### config.mk
export PLATFORM = ihp-sg13g2
export DESIGN_NAME = rst_req_ctrl
export DESIGN_NICKNAME = d
export VERILOG_FILES = /design/src/rtl/rst_req_ctrl.sv
export SDC_FILE = /design/constraint.sdc
export NUM_CORES = 1
export LEC_CHECK = 0
export ABC_AREA = 0
export BUFFER_PORTS_ARGS = -buffer_cell sg13g2_buf_4
export CORE_ASPECT_RATIO = 1.4
export CORE_UTILIZATION = 48
export CTS_BUF_LIST = sg13g2_buf_8 sg13g2_buf_16
export DETAILED_ROUTE_END_ITERATION = 12
export HOLD_SLACK_MARGIN = 0.03
export PLACE_DENSITY = 0.66
export SYNTH_ARGS = -nofsm -noshare
export SYNTH_HDL_FRONTEND = slang
export SYNTH_SLANG_ARGS = --single-unit
### constraint.sdc
create_clock -name ref_clk_i -period 3.2 [get_ports ref_clk_i]
set_input_delay 0.32 -clock ref_clk_i [delete_from_list [all_inputs] [get_ports ref_clk_i]]
set_output_delay 0.32 -clock ref_clk_i [all_outputs]
set_load 0.05 [all_outputs]
### src/rtl/rst_req_ctrl.sv
// Reset-request front end for one output-reset domain: turns a request pulse into a
// held reset request, then watches the synchronized domain reset for completion or timeout.
module rst_req_ctrl #(
    parameter int unsigned HOLD_W      = 8,
    parameter int unsigned TIMEOUT     = 512,
    parameter int unsigned SYNC_STAGES = 2
) (
    input  logic              ref_clk_i,
    input  logic              arst_i,
    input  logic              req_i,
    input  logic [HOLD_W-1:0] hold_cycles_i,
    input  logic              arst_n_fb_i,
    output logic              arst_req_o,
    output logic              busy_o,
    output logic              done_o,
    output logic              timeout_o,
    output logic              drop_o,
    output logic [1:0]        dbg_state_o
);

    localparam int unsigned       TMO_W   = $clog2(TIMEOUT + 1);
    localparam logic [TMO_W-1:0]  TMO_MAX = TMO_W'(TIMEOUT);

    typedef enum logic [1:0] {
        ST_IDLE    = 2'd0,
        ST_ASSERT  = 2'd1,
        ST_RELEASE = 2'd2
    } state_e;

    state_e                 state_q, state_d;
    logic [HOLD_W-1:0]      hold_q, hold_d;
    logic [TMO_W-1:0]       tmo_q, tmo_d;
    logic                   seen_low_q, seen_low_d;
    logic                   timeout_q, timeout_d;
    logic                   arst_req_q, arst_req_d;
    logic                   drop_q, drop_d;
    logic [SYNC_STAGES-1:0] sync_q;

    logic                   fb_s;
    logic [HOLD_W-1:0]      hold_dec;
    logic [TMO_W-1:0]       tmo_inc;
    logic                   seen_now;

    // Cleared to 0 on reset so the domain is assumed to be in reset until proven otherwise.
    always_ff @(posedge ref_clk_i or posedge arst_i) begin
        if (arst_i) begin
            sync_q <= '0;
        end else begin
            sync_q <= {sync_q[SYNC_STAGES-2:0], arst_n_fb_i};
        end
    end

    assign fb_s     = sync_q[SYNC_STAGES-1];
    assign hold_dec = (hold_q != '0) ? hold_q - HOLD_W'(1) : '0;
    assign tmo_inc  = (tmo_q == TMO_MAX) ? TMO_MAX : tmo_q + TMO_W'(1);
    assign seen_now = seen_low_q | ~fb_s;

    always_ff @(posedge ref_clk_i or posedge arst_i) begin
        if (arst_i) begin
            state_q    <= ST_IDLE;
            hold_q     <= '0;
            tmo_q      <= '0;
            seen_low_q <= 1'b0;
            timeout_q  <= 1'b0;
            arst_req_q <= 1'b0;
            drop_q     <= 1'b0;
        end else begin
            state_q    <= state_d;
            hold_q     <= hold_d;
            tmo_q      <= tmo_d;
            seen_low_q <= seen_low_d;
            timeout_q  <= timeout_d;
            arst_req_q <= arst_req_d;
            drop_q     <= drop_d;
        end
    end

    always_comb begin
        state_d    = state_q;
        hold_d     = hold_q;
        tmo_d      = tmo_q;
        seen_low_d = seen_low_q;
        timeout_d  = timeout_q;
        arst_req_d = arst_req_q;
        drop_d     = req_i & (state_q != ST_IDLE);

        case (state_q)
            ST_IDLE: begin
                arst_req_d = 1'b0;
                if (req_i) begin
                    state_d    = ST_ASSERT;
                    arst_req_d = 1'b1;
                    hold_d     = (hold_cycles_i == '0) ? HOLD_W'(1) : hold_cycles_i;
                    seen_low_d = 1'b0;
                    tmo_d      = '0;
                    timeout_d  = 1'b0;
                end
            end

            ST_ASSERT: begin
                arst_req_d = 1'b1;
                hold_d     = hold_dec;
                seen_low_d = seen_now;
                // Decide on next-cycle values so the request drops right after the Nth held cycle.
                if ((hold_dec == '0) && seen_now) begin
                    state_d    = ST_RELEASE;
                    arst_req_d = 1'b0;
                    tmo_d      = '0;
                end else if ((hold_q == '0) && !seen_low_q) begin
                    tmo_d = tmo_inc;
                    if (tmo_inc == TMO_MAX) begin
                        state_d    = ST_IDLE;
                        arst_req_d = 1'b0;
                        timeout_d  = 1'b1;
                    end
                end
            end

            ST_RELEASE: begin
                arst_req_d = 1'b0;
                if (fb_s) begin
                    state_d = ST_IDLE;
                end else begin
                    tmo_d = tmo_inc;
                    if (tmo_inc == TMO_MAX) begin
                        state_d   = ST_IDLE;
                        timeout_d = 1'b1;
                    end
                end
            end

            default: begin
                state_d    = ST_IDLE;
                arst_req_d = 1'b0;
            end
        endcase
    end

    assign arst_req_o  = arst_req_q;
    assign busy_o      = (state_q != ST_IDLE);
    assign done_o      = (state_q == ST_RELEASE) & fb_s;
    assign timeout_o   = timeout_q;
    assign drop_o      = drop_q;
    assign dbg_state_o = state_q;

endmodule

### Word-level counts from Yosys, hierarchy flattened

Cells that the tools add are included.

* flip-flop bits (word level): 26
* latch bits: 0
* bits in writable memories: 0
* bits in read-only memories: 0
* input bits: 12
* output and inout port bits: 7
* memories kept: 0

* $add $sub $neg: 2
* multiply operators: 0
* div/mod/pow operators: 0
* order comparisons: 0
* equality and inequality tests: 9
* shifts and indexed selects: 0
* mux-type cells: 28
* bitwise logic cells: 4
* reductions and logical operators: 15

Operators by type and width (number)
* $mux W10: 5
* $pmux W10 S3: 1
* $logic_not A8 Y1: 3
* $mux W8: 3
* $eq A10 B10 Y1 const B: 2
* $pmux W8 S2: 1
* $add A10 B1 Y10 const B: 1
* $mux W2: 5
* $mux W1: 9
* $ne A2 B2 Y1 const B: 4
* $reduce_bool A8 Y1: 1
* $sub A8 B1 Y8 const B: 1
* $pmux W2 S3: 1
* $reduce_and A5 Y1: 1
* $pmux W1 S2: 2
* $reduce_and A2 Y1: 2
* $reduce_and A4 Y1: 1
* $reduce_bool A2 Y1: 2
* $ne A3 B3 Y1 const B: 1
* $pmux W1 S3: 1
* $reduce_bool A3 Y1: 1
* $and A1 B1 Y1: 2
* $eq A2 B1 Y1 const B: 1
* $eq A2 B2 Y1 const B: 1
* other kinds (5): 6

### Longest topological paths before layout

Gate-level depths: netlist (run 1).

* depth in word-level cells: 7
* depth in mapped cells: 8

### Worst setup path after synthesis (run 1)

No wires, ideal clock.

* path type: reg-to-reg
* start point: register state_q[0], in the netlist dbg_state_o[0]
* end point: register tmo_q[3]
* setup time: 0.121 ns
* data arrival time: 1.255 ns
* setup slack: 1.823 ns
* stages on the path, launching flop included: 9
* path buffers: 2
* clock period less this slack: 1.377 ns
* cells stage by stage: dfrbpq_1 buf_4 nor2_1 inv_1 nor2_2 nor4_2 buf_4 nor4_1 nand2b_1

* word-level cells in the longest chain between the ends: 3

Ends and longest elaborated chain
* start: declaration: line 30 `state_e state_q, state_d;`
* start signal: assignment: line 68 `state_q <= state_d;`
* $eq A2 B1 Y1, or another cell as far along: line 87 `case (state_q)`
* $ne A3 B3 Y1 (no source line), or another cell as far along
* $reduce_and A4 Y1 (no source line)
* end signal: assignment: line 70 `tmo_q <= tmo_d;`
* end: declaration: line 32 `logic [TMO_W-1:0] tmo_q, tmo_d;`

Several ways; a longest one is shown, not always the timed one.
A chain may end at the register's enable or synchronous reset.

### Worst setup path in the final report (run 1)

* start point: register state_q[1], in the netlist dbg_state_o[1]
* end point: register tmo_q[5]

Same word-level chain as after synthesis.

==> flow_summary.json, run 1 <==
{
  "outcome": "finished, final reports clean",
  "die_w_um": 99.7,
  "finalCriticalPeriod_ns": 1.44,
  "syn_area_um2": 2810,
  "instances_no_fill": 212,
  "synth_comb_area_leader": "simple AND/OR/NAND/NOR gates",
  "layout.nets": 224,
  "fin_skew_ns": 0.00385,
  "area_growth_syn_to_layout_pct": 13.0,
  "synth-xor-area-share_pct": 0,
  "ir_drop_v": 0.00311,
  "synth.net_count": 197,
  "synthCells": 185,
  "yosysUniqueCellTypes": 31,
  "tns_ns": 0,
  "r2r_cells": 7,
  "drc": 0,
  "initial_core_util_pct": 50.2,
  "synth_compound_area_share_pct": 17.2,
  "die_area_um2": 12500,
  "muxShareOfSynthArea_pct": 0.646,
  "slew_headroom_pct": 87.8,
  "ios": 19,
  "antenna_found_initial": 0,
  "dp.final_hpwl_mm": 4.32,
  "coreArea_um2": 5590,
  "fill_cells": 307,
  "via_per_inst": 7.05,
  "clock_latency_ns": 0.15,
  "ctsResizeCount": 0,
  "postCtsSetupBuffers": 0,
  "yosys_most_used_dff": "dfrbpq_1",
  "synth_seq_cells": 26,
  "hold_depth": 0,
  "hold_violations": 0,
  "cp_max_fo": 7,
  "top_layer_used": "Metal4",
  "cts.sink_count": 26,
  "power_density_nw_per_um2": 410,
  "clock.fmax_mhz": 695,
  "cts_max_path_buffers": 2,
  "wl_per_cell_um": 25.7,
  "htreeDepth": 2,
  "grt_use_total_pct": 6.46,
  "ant_nets": 0,
  "synth-simple-area-share_pct": 31.2,
  "route.metal3.wl_mm": 1.99,
  "die_y_um": 126,
  "endpoint_kind": "flop",
  "dr.pass1.iters": 4,
  "worst_slew_pin_slew_ns": 0.305,
  "diodes": 0,
  "route.metal4.wl_um": 431,
  "clk_pin_slew_ns": 0.03,
  "worstPathRequired_ns": 3.21,
  "hold_path_class": "reg2reg",
  "synthTopCellsByArea": "dfrbpq_1 (45%), o21ai_1 (8.7%), nand2_1 (4.4%)",
  "slew_viol_final": 0,
  "vias": 1494,
  "grt_max_degree": 9,
  "crit_type": "reg2reg",
  "grt_pass1_wl_mm": 8.82,
  "routed_wl_mm": 5.45,
  "final.period_utilization_pct": 45.0,
  "grt_pass1_vias": 1374,
  "drive_gt1_share_pct": 15.6,
  "cts_hold_buffers": 0,
  "globalRouteOverflowTotal": 0,
  "cp.arrival_ns": 1.45,
  "ys_seq_area_share_pct": 45.4,
  "p_leak_nw": 168,
  "setup_viol": 0,
  "startpoint_type": "flop",
  "synth_top_area_share_pct": 45.4,
  "clock-root-buffer": "buf_8",
  "portBuffers": 18,
  "cap_viol_max_count": 0,
  "n_tap_cell": 0,
  "avgSynthCellArea_um2": 15.2,
  "gp_congestion": 0.464,
  "regArea_um2": 1270,
  "metal2Wirelength_mm": 3.02,
  "rows": 23,
  "rsz0062_at_grt": "false",
  "cts_tree": "built",
  "placedCellCount": 205,
  "fanout_violations": 0,
  "multi_input_area_um2": 1380,
  "yosysWarnings": 1,
  "synth_top_area_cell": "dfrbpq_1",
  "initialDrtViolationCount": 163,
  "numCtsBuffers": 5
}
[flip-flops by register name, indices dropped and copies added, names as in the netlist]
signal	flops
hold_q	8
sync_q	2
arst_req_o	1
drop_o	1
dbg_state_o	2
seen_low_q	1
tmo_q	10
timeout_o	1
[final timing paths]
path                                     start        end  slack [ns]
max in group asynchronous               arst_i  hold_q[0]        2.43
min in group asynchronous               arst_i  sync_q[1]        0.45
worst max register to register  dbg_state_o[1]   tmo_q[5]        1.76
worst min register to register       sync_q[0]  sync_q[1]        0.19
worst max-delay path            dbg_state_o[1]   tmo_q[5]        1.76
worst min-delay path                 sync_q[0]  sync_q[1]        0.19
[final cells by class]
cell class,count,area share [%]
clock buffer,5,3.72
timing repair buffer,28,10.5
multi-input combinational,140,43.4
clock inverter,2,0.343
sequential,26,40.1
inverter,11,1.89
[Yosys cell counts (all sizes together), types with 3 or more instances]
| master | number |
|---|---|
| inv | 11 |
| o21ai | 27 |
| nor2b | 5 |
| and2 | 3 |
| a22oi | 6 |
| dfrbpq | 26 |
| buf | 8 |
| nand2 | 17 |
| nand4 | 4 |
| nand3 | 6 |
| nand2b | 5 |
| nor4 | 9 |
| nor2 | 17 |
| nor3 | 10 |
| or2 | 3 |
| or4 | 3 |
| a21oi | 12 |
| a21o | 5 |
[cell families (layout without fill, tap and decap cells)]
kind of cell | count (synthesis) | count (layout)
AO/OA/AOI/OAI | 50 | 50
buffers and inverters | 19 | 46
flip-flops | 26 | 26
multiplexers | 1 | 1
AND/OR/NAND/NOR | 89 | 89
[per-stage QoR]
step	power (mW)	instance area [µm²]	worst slack [ns]	hold WS [ns]	utilization (%)
after global placement	1.09	3040	1.85	0.186	54.4
after detailed placement	1.10	3040	1.79	0.185	54.4
after global routing	1.38	3170	1.65	0.194	56.7
after CTS	1.30	3170	1.77	0.194	56.7
after floorplan	0.987	2810	1.82	0.184	-
final	1.30	3170	1.76	0.194	56.7
[power by group]
part | total, mW | switching (mW) | internal, mW
registers | 0.705 | 0.0901 | 0.615
logic | 0.397 | 0.239 | 0.158
clock network | 0.200 | 0.0830 | 0.117
total | 1.30 | 0.412 | 0.890
[cells in the final DEF (no fill, tap or decap), drive strengths merged]
cell type  count
and4           2
nor3          10
a22oi          6
nand2         17
and2           3
or2            3
a21oi         12
nand3b         2
and3           1
dfrbpq        26
nor2          17
nor4           9
mux2           1
nor2b          5
nand4          4
nand2b         5
buf           33
nand3          6
inv           13
or3            2
o21ai         27
a21o           5
or4            3
[per-layer routing]
layer | track usage [%] | vias to the layer above
Metal1 | - | 738
Metal2 | 18.5 | 689
Metal3 | 8.09 | 67
Metal4 | 0.378 | 0
Metal5 | 0 | -
[worst max-delay path, stage by stage, from the launching register on]
cell and delay, ns:
dfrbpq_1 0.21, buf_1 0.16, nand2b_1 0.19, nor4_2 0.17, a21o_1 0.21, buf_1 0.15, nand4_1 0.14, o21ai_1 0.07
Power figures use the tool's default switching activity.
==> inputs of run 2 (changes only) <==
==> constraint.sdc (replaced) <==
create_clock -name ref_clk_i -period 1.35 [get_ports ref_clk_i]
set_input_delay 0.135 -clock ref_clk_i [delete_from_list [all_inputs] [get_ports ref_clk_i]]
set_output_delay 0.135 -clock ref_clk_i [all_outputs]
set_load 0.05 [all_outputs]
==> run 2 against run 1 <==
Effect of this change: clock power is 130% higher; critical path depth shrank 1; power increased by 140%; fmax rose by 14%; register-to-register slack lost 1.7 ns; sequential share of layout area shrank 1.4 points; flip-flop and latch count unchanged; critical endpoint is now tmo_q[3].
==> flow_summary.json, run 2 (synthesis results as in run 1) <==
{
  "initial_core_util_pct": 50.2,
  "cts.sink_count": 26,
  "clock_latency_ns": 0.14,
  "wl_per_cell_um": 24.5,
  "r2r_cells": 6,
  "regArea_um2": 1270,
  "design_area_um2": 3280,
  "r2r_end": "tmo_q[3]",
  "crit_type": "reg2reg",
  "initialDrtViolationCount": 168,
  "crit_buf_inv": 2,
  "ant_nets": 0,
  "cpMostUsedCell": "buf_1",
  "drive_gt1_share_pct": 17.3,
  "power_mw": 3.14,
  "multi_input_area_um2": 1380,
  "drc": 0,
  "grt_pass1_wl_mm": 8.84,
  "finalCriticalPeriod_ns": 1.26,
  "dp.final_hpwl_mm": 4.44,
  "ios": 19,
  "endpoint_kind": "flop",
  "startpoint_type": "flop",
  "placed_cell_area_um2": 3120,
  "largestRegisters": "tmo_q: 10 flops, hold_q: 8 flops",
  "cts_max_path_buffers": 2,
  "final.period_utilization_pct": 93.5,
  "hold_depth": 1,
  "via_per_inst": 6.75,
  "layout.nets": 237,
  "vias": 1519,
  "fill_cells": 312,
  "rows": 23,
  "cp.arrival_ns": 1.29,
  "grt_pass1_vias": 1370,
  "clock.fmax_mhz": 792,
  "power_density_nw_per_um2": 955,
  "antenna_found_initial": 0,
  "fin_skew_ns": 0.00289,
  "routed_wl_mm": 5.52,
  "cap_viol_max_count": 0,
  "ir_drop_v": 0.00588,
  "cts_tree": "built",
  "r2r-start": "dbg_state_o[0]",
  "die_w_um": 99.7,
  "die_y_um": 126,
  "setup_viol": 0,
  "hold_end": "sync_q[0]",
  "area_growth_syn_to_layout_pct": 16.9,
  "clock-root-buffer": "buf_8",
  "clk_pin_slew_ns": 0.03,
  "cts_hold_buffers": 0,
  "globalRouteOverflowTotal": 0,
  "rsz0062_at_grt": "false",
  "diodes": 0,
  "portBuffers": 18,
  "htreeDepth": 2,
  "max_stage_delay_ns": 0.24,
  "reg2reg_slack_ns": 0.09,
  "p_leak_nw": 162,
  "final_cell_mix": "o21ai_1 (27), dfrbpq_1 (26), buf_4 (19), buf_1 (19), nand2_1 (17)",
  "outcome": "finished, final reports clean",
  "coreArea_um2": 5590,
  "cp_cell_sequence": "buf_1 -> nor2b_2 -> buf_1 -> a21oi_1 -> nor4_1 -> nand2b_1",
  "min_from": "arst_n_fb_i",
  "largest_reg_flops": 10,
  "hold_violations": 0,
  "worst_slew_pin_slew_ns": 0.263,
  "grt_max_degree": 9,
  "n_tap_cell": 0,
  "slew_headroom_pct": 89.5,
  "worstPathRequired_ns": 1.37,
  "final_common_cell": "o21ai_1",
  "die_area_um2": 12500,
  "grt_use_total_pct": 6.45,
  "crit_slowest_cell": "dfrbpq_1",
  "regMostFlops": "tmo_q",
  "dr.pass1.iters": 4,
  "cp_max_fo": 8,
  "crit_family": "simple AND/OR/NAND/NOR gates",
  "slew_viol_final": 0,
  "fanout_violations": 0,
  "hold_path_class": "in2reg",
  "tns_ns": 0,
  "numCtsBuffers": 5,
  "gp_congestion": 0.450
}
[run 2: changes by cell type in the layout (fill, tap and decap cells not counted), sizes merged]
cell	delta
buf	+13
[run 2: what timing repair did]
action	in CTS	in global routing
setup buffers	0	3
setup endpoints to repair	0	8
resized for setup	0	3
[run 2: worst reg2reg max path, stage by stage, from the launching register on]
cell	delay, ns
dfrbpq_1	0.24
buf_1	0.19
nor2b_2	0.16
buf_1	0.16
a21oi_1	0.12
nor4_1	0.16
nand2b_1	0.11
[run 2: worst max path at each step]
stage          slack, ns      startpoint  endpoint  cells after the start
2_1_floorplan       0.07  dbg_state_o[0]  tmo_q[3]                      8
3_3_place_gp        0.10       hold_q[4]  tmo_q[7]                      6
3_5_place_dp        0.03       hold_q[4]  tmo_q[7]                      6
4_1_cts             0.02       hold_q[4]  tmo_q[0]                      6
5_1_grt            0.004       hold_q[6]  tmo_q[0]                      6
6_report            0.09  dbg_state_o[0]  tmo_q[3]                      6
[run 2: layer usage]
metal / track usage (%) / wire length [µm] / vias to the layer above
Metal1: - / - / 760
Metal2: 18.9 / 3240 / 698
Metal3: 7.73 / 1910 / 61
Metal4: 0.303 / 372 / 0
Metal5: 0 / 0 / -
[run 2: power by group]
group	internal (mW)	switching, mW
Clock	0.278	0.188
Sequential	1.46	0.218
Combinational	0.404	0.589
Total	2.14	0.995
[run 2: cell type report]
| type | instances | share of cell area [%] |
|---|---|---|
| multi-input cells | 140 | 42.0 |
| inverters | 11 | 1.88 |
| repair buffers | 41 | 13.4 |
| flip-flops and latches | 26 | 38.8 |
| clock buffers | 5 | 3.59 |
| clock inverters | 2 | 0.331 |
[run 2: through the flow]
step	hold WS [ns]	util [%]	cells	worst slack, ns
3_3_place_gp	0.186	55.9	215	0.102
4_1_cts	0.0745	58.2	222	0.0247
5_1_grt	0.0696	58.7	225	0.00379
2_1_floorplan	0.167	-	185	0.0666
3_5_place_dp	0.188	55.9	215	0.0318
6_report	0.0784	58.7	225	0.0873
==> inputs of run 3 (changes only) <==
--- a/config.mk
+++ b/config.mk
@@ -12,6 +12,7 @@
 export CTS_BUF_LIST = sg13g2_buf_8 sg13g2_buf_16
 export DETAILED_ROUTE_END_ITERATION = 12
 export HOLD_SLACK_MARGIN = 0.03
+export MAX_ROUTING_LAYER = Metal4
 export PLACE_DENSITY = 0.66
 export SYNTH_ARGS = -nofsm -noshare
 export SYNTH_HDL_FRONTEND = slang
==> run 3 against run 2 <==
Effect of this change: power is essentially flat; count of clock-buffer cells in the layout is the same; utilization is the same; via count shrank 0.46%; hold slack gained 0.00059 ns; flip-flop and latch count is the same.
==> flow_summary.json, run 3 (synthesis results as in run 1) <==
{
  "tns_ns": 0,
  "power_frac_seq_pct": 53.4,
  "rsz0062_at_grt": "false",
  "grt_pass1_wl_mm": 8.87,
  "p_clk_share_pct": 14.9,
  "cts.sink_count": 26,
  "grt_pass1_vias": 1375,
  "cp.arrival_ns": 1.30,
  "instances_no_fill": 225,
  "p_comb_share_pct": 31.7,
  "clk_pin_slew_ns": 0.03,
  "power_density_nw_per_um2": 955,
  "largestRegisters": "tmo_q: 10 flops, hold_q: 8 flops",
  "setup_slack_ns": 0.0777,
  "globalRouteOverflowTotal": 0,
  "htreeDepth": 2,
  "fin_skew_ns": 0.00304,
  "p_leak_nw": 162,
  "cp-startpoint": "dbg_state_o[0]",
  "clock-root-buffer": "buf_8",
  "ant_nets": 0,
  "slew_headroom_pct": 89.7,
  "wl_per_cell_um": 24.7,
  "dp.final_hpwl_mm": 4.44,
  "routed_wl_mm": 5.55,
  "largest_reg_flops": 10,
  "fanout_violations": 0,
  "busiest_layer": "Metal2",
  "endpoint": "tmo_q[3]",
  "drc": 0,
  "via_per_inst": 6.72,
  "grt_use_total_pct": 8.88,
  "n_tap_cell": 0,
  "portBuffers": 18,
  "slew_viol_final": 0,
  "hold_path_class": "in2reg",
  "outcome": "finished, final reports clean",
  "fill_cells": 312,
  "r2r_cells": 6,
  "rows": 23,
  "vias": 1512,
  "metal2_usage_pct": 18.9,
  "layout.nets": 237,
  "finish.utilization_pct": 58.7,
  "internal_power_mw": 2.14,
  "final.period_utilization_pct": 94.2,
  "initial_core_util_pct": 50.2,
  "worstPathRequired_ns": 1.37,
  "diodes": 0,
  "worst_slew_pin_slew_ns": 0.257,
  "die_w_um": 99.7,
  "final_common_cell": "o21ai_1",
  "pre_cts_ws_ns": 0.0318,
  "startpoint_type": "flop",
  "use_metal3_pct": 7.70,
  "r2r_end": "tmo_q[3]",
  "cts_max_path_buffers": 2,
  "final_cell_mix": "o21ai_1 (27), dfrbpq_1 (26), buf_4 (19), buf_1 (19), nand2_1 (17)",
  "grt_max_degree": 9,
  "placedCellCount": 215,
  "clock.fmax_mhz": 786,
  "clock_latency_ns": 0.14,
  "regMostFlops": "tmo_q",
  "cap_viol_max_count": 0,
  "hold_violations": 0,
  "r2r-start": "dbg_state_o[0]",
  "antenna_found_initial": 0,
  "cts_tree": "built",
  "die_y_um": 126,
  "ios": 19,
  "gp_congestion": 0.551,
  "initialDrtViolationCount": 146,
  "numCtsBuffers": 5,
  "cp_max_fo": 8,
  "power_switching_mw": 0.997,
  "finalCriticalPeriod_ns": 1.27,
  "power_mw": 3.14,
  "dr.pass1.iters": 4,
  "setup_viol": 0,
  "area_growth_syn_to_layout_pct": 16.9,
  "reg2reg_slack_ns": 0.08,
  "die_area_um2": 12500,
  "crit_type": "reg2reg",
  "ir_drop_v": 0.00586,
  "gr-usage-metal4_pct": 0.303,
  "p_sw_share_pct": 31.8,
  "drive_gt1_share_pct": 17.3,
  "coreArea_um2": 5590,
  "endpoint_kind": "flop"
}
run 3: cell counts in the layout (fill, tap and decap cells not counted):
No cell type changed its count.
run 3: worst min-delay path by stage:
stage | slack (ns) | depth (start not counted) | startpoint | endpoint
final | 0.08 | 1 | arst_n_fb_i | sync_q[0]
after floorplan | 0.17 | 0 | arst_n_fb_i | sync_q[0]
after global routing | 0.07 | 1 | arst_n_fb_i | sync_q[0]
after global placement | 0.19 | 0 | sync_q[0] | sync_q[1]
after CTS | 0.07 | 1 | arst_n_fb_i | sync_q[0]
after detailed placement | 0.19 | 0 | sync_q[0] | sync_q[1]
run 3: critical path, cell delays in order (launching register included):
cell	delay, ns
dfrbpq_1	0.24
buf_1	0.20
nor2b_2	0.16
buf_1	0.16
a21oi_1	0.12
nor4_1	0.17
nand2b_1	0.11
run 3: layer usage:
metal	wire length, µm	up-vias
Metal5	0	-
Metal4	300	0
Metal3	1930	59
Metal2	3330	694
Metal1	-	759
run 3: timing repair:
action                     CTS  global route
setup endpoints to repair    0             8
hold buffers                 0             0
gates resized for setup      0             3
setup buffers                0             3
run 3: per-stage QoR:
step / area [µm²] / hold slack, ns
after global placement: 3120 / 0.186
after global routing: 3280 / 0.0703
after floorplan: 2810 / 0.167
final: 3280 / 0.0790
after detailed placement: 3120 / 0.188
after CTS: 3250 / 0.0745
run 3: cell type report:
cell class	count	area, µm²	share of cell area (%)
inverters	11	61.7	1.88
flip-flops and latches	26	1270	38.8
repair buffers	41	441	13.4
clock inverters	2	10.9	0.331
multi-input cells	140	1380	42.0
clock buffers	5	118	3.59
run 3: power groups by stage:
stage | clock (mW) | sequential [mW] | combinational, mW
6_report | 0.466 | 1.68 | 0.995
5_1_grt | 0.504 | 1.71 | 1.09
4_1_cts | 0.472 | 1.68 | 0.981
3_5_place_dp | 0 | 1.68 | 0.974
3_3_place_gp | 0 | 1.67 | 0.948
2_1_floorplan | 0 | 1.67 | 0.674
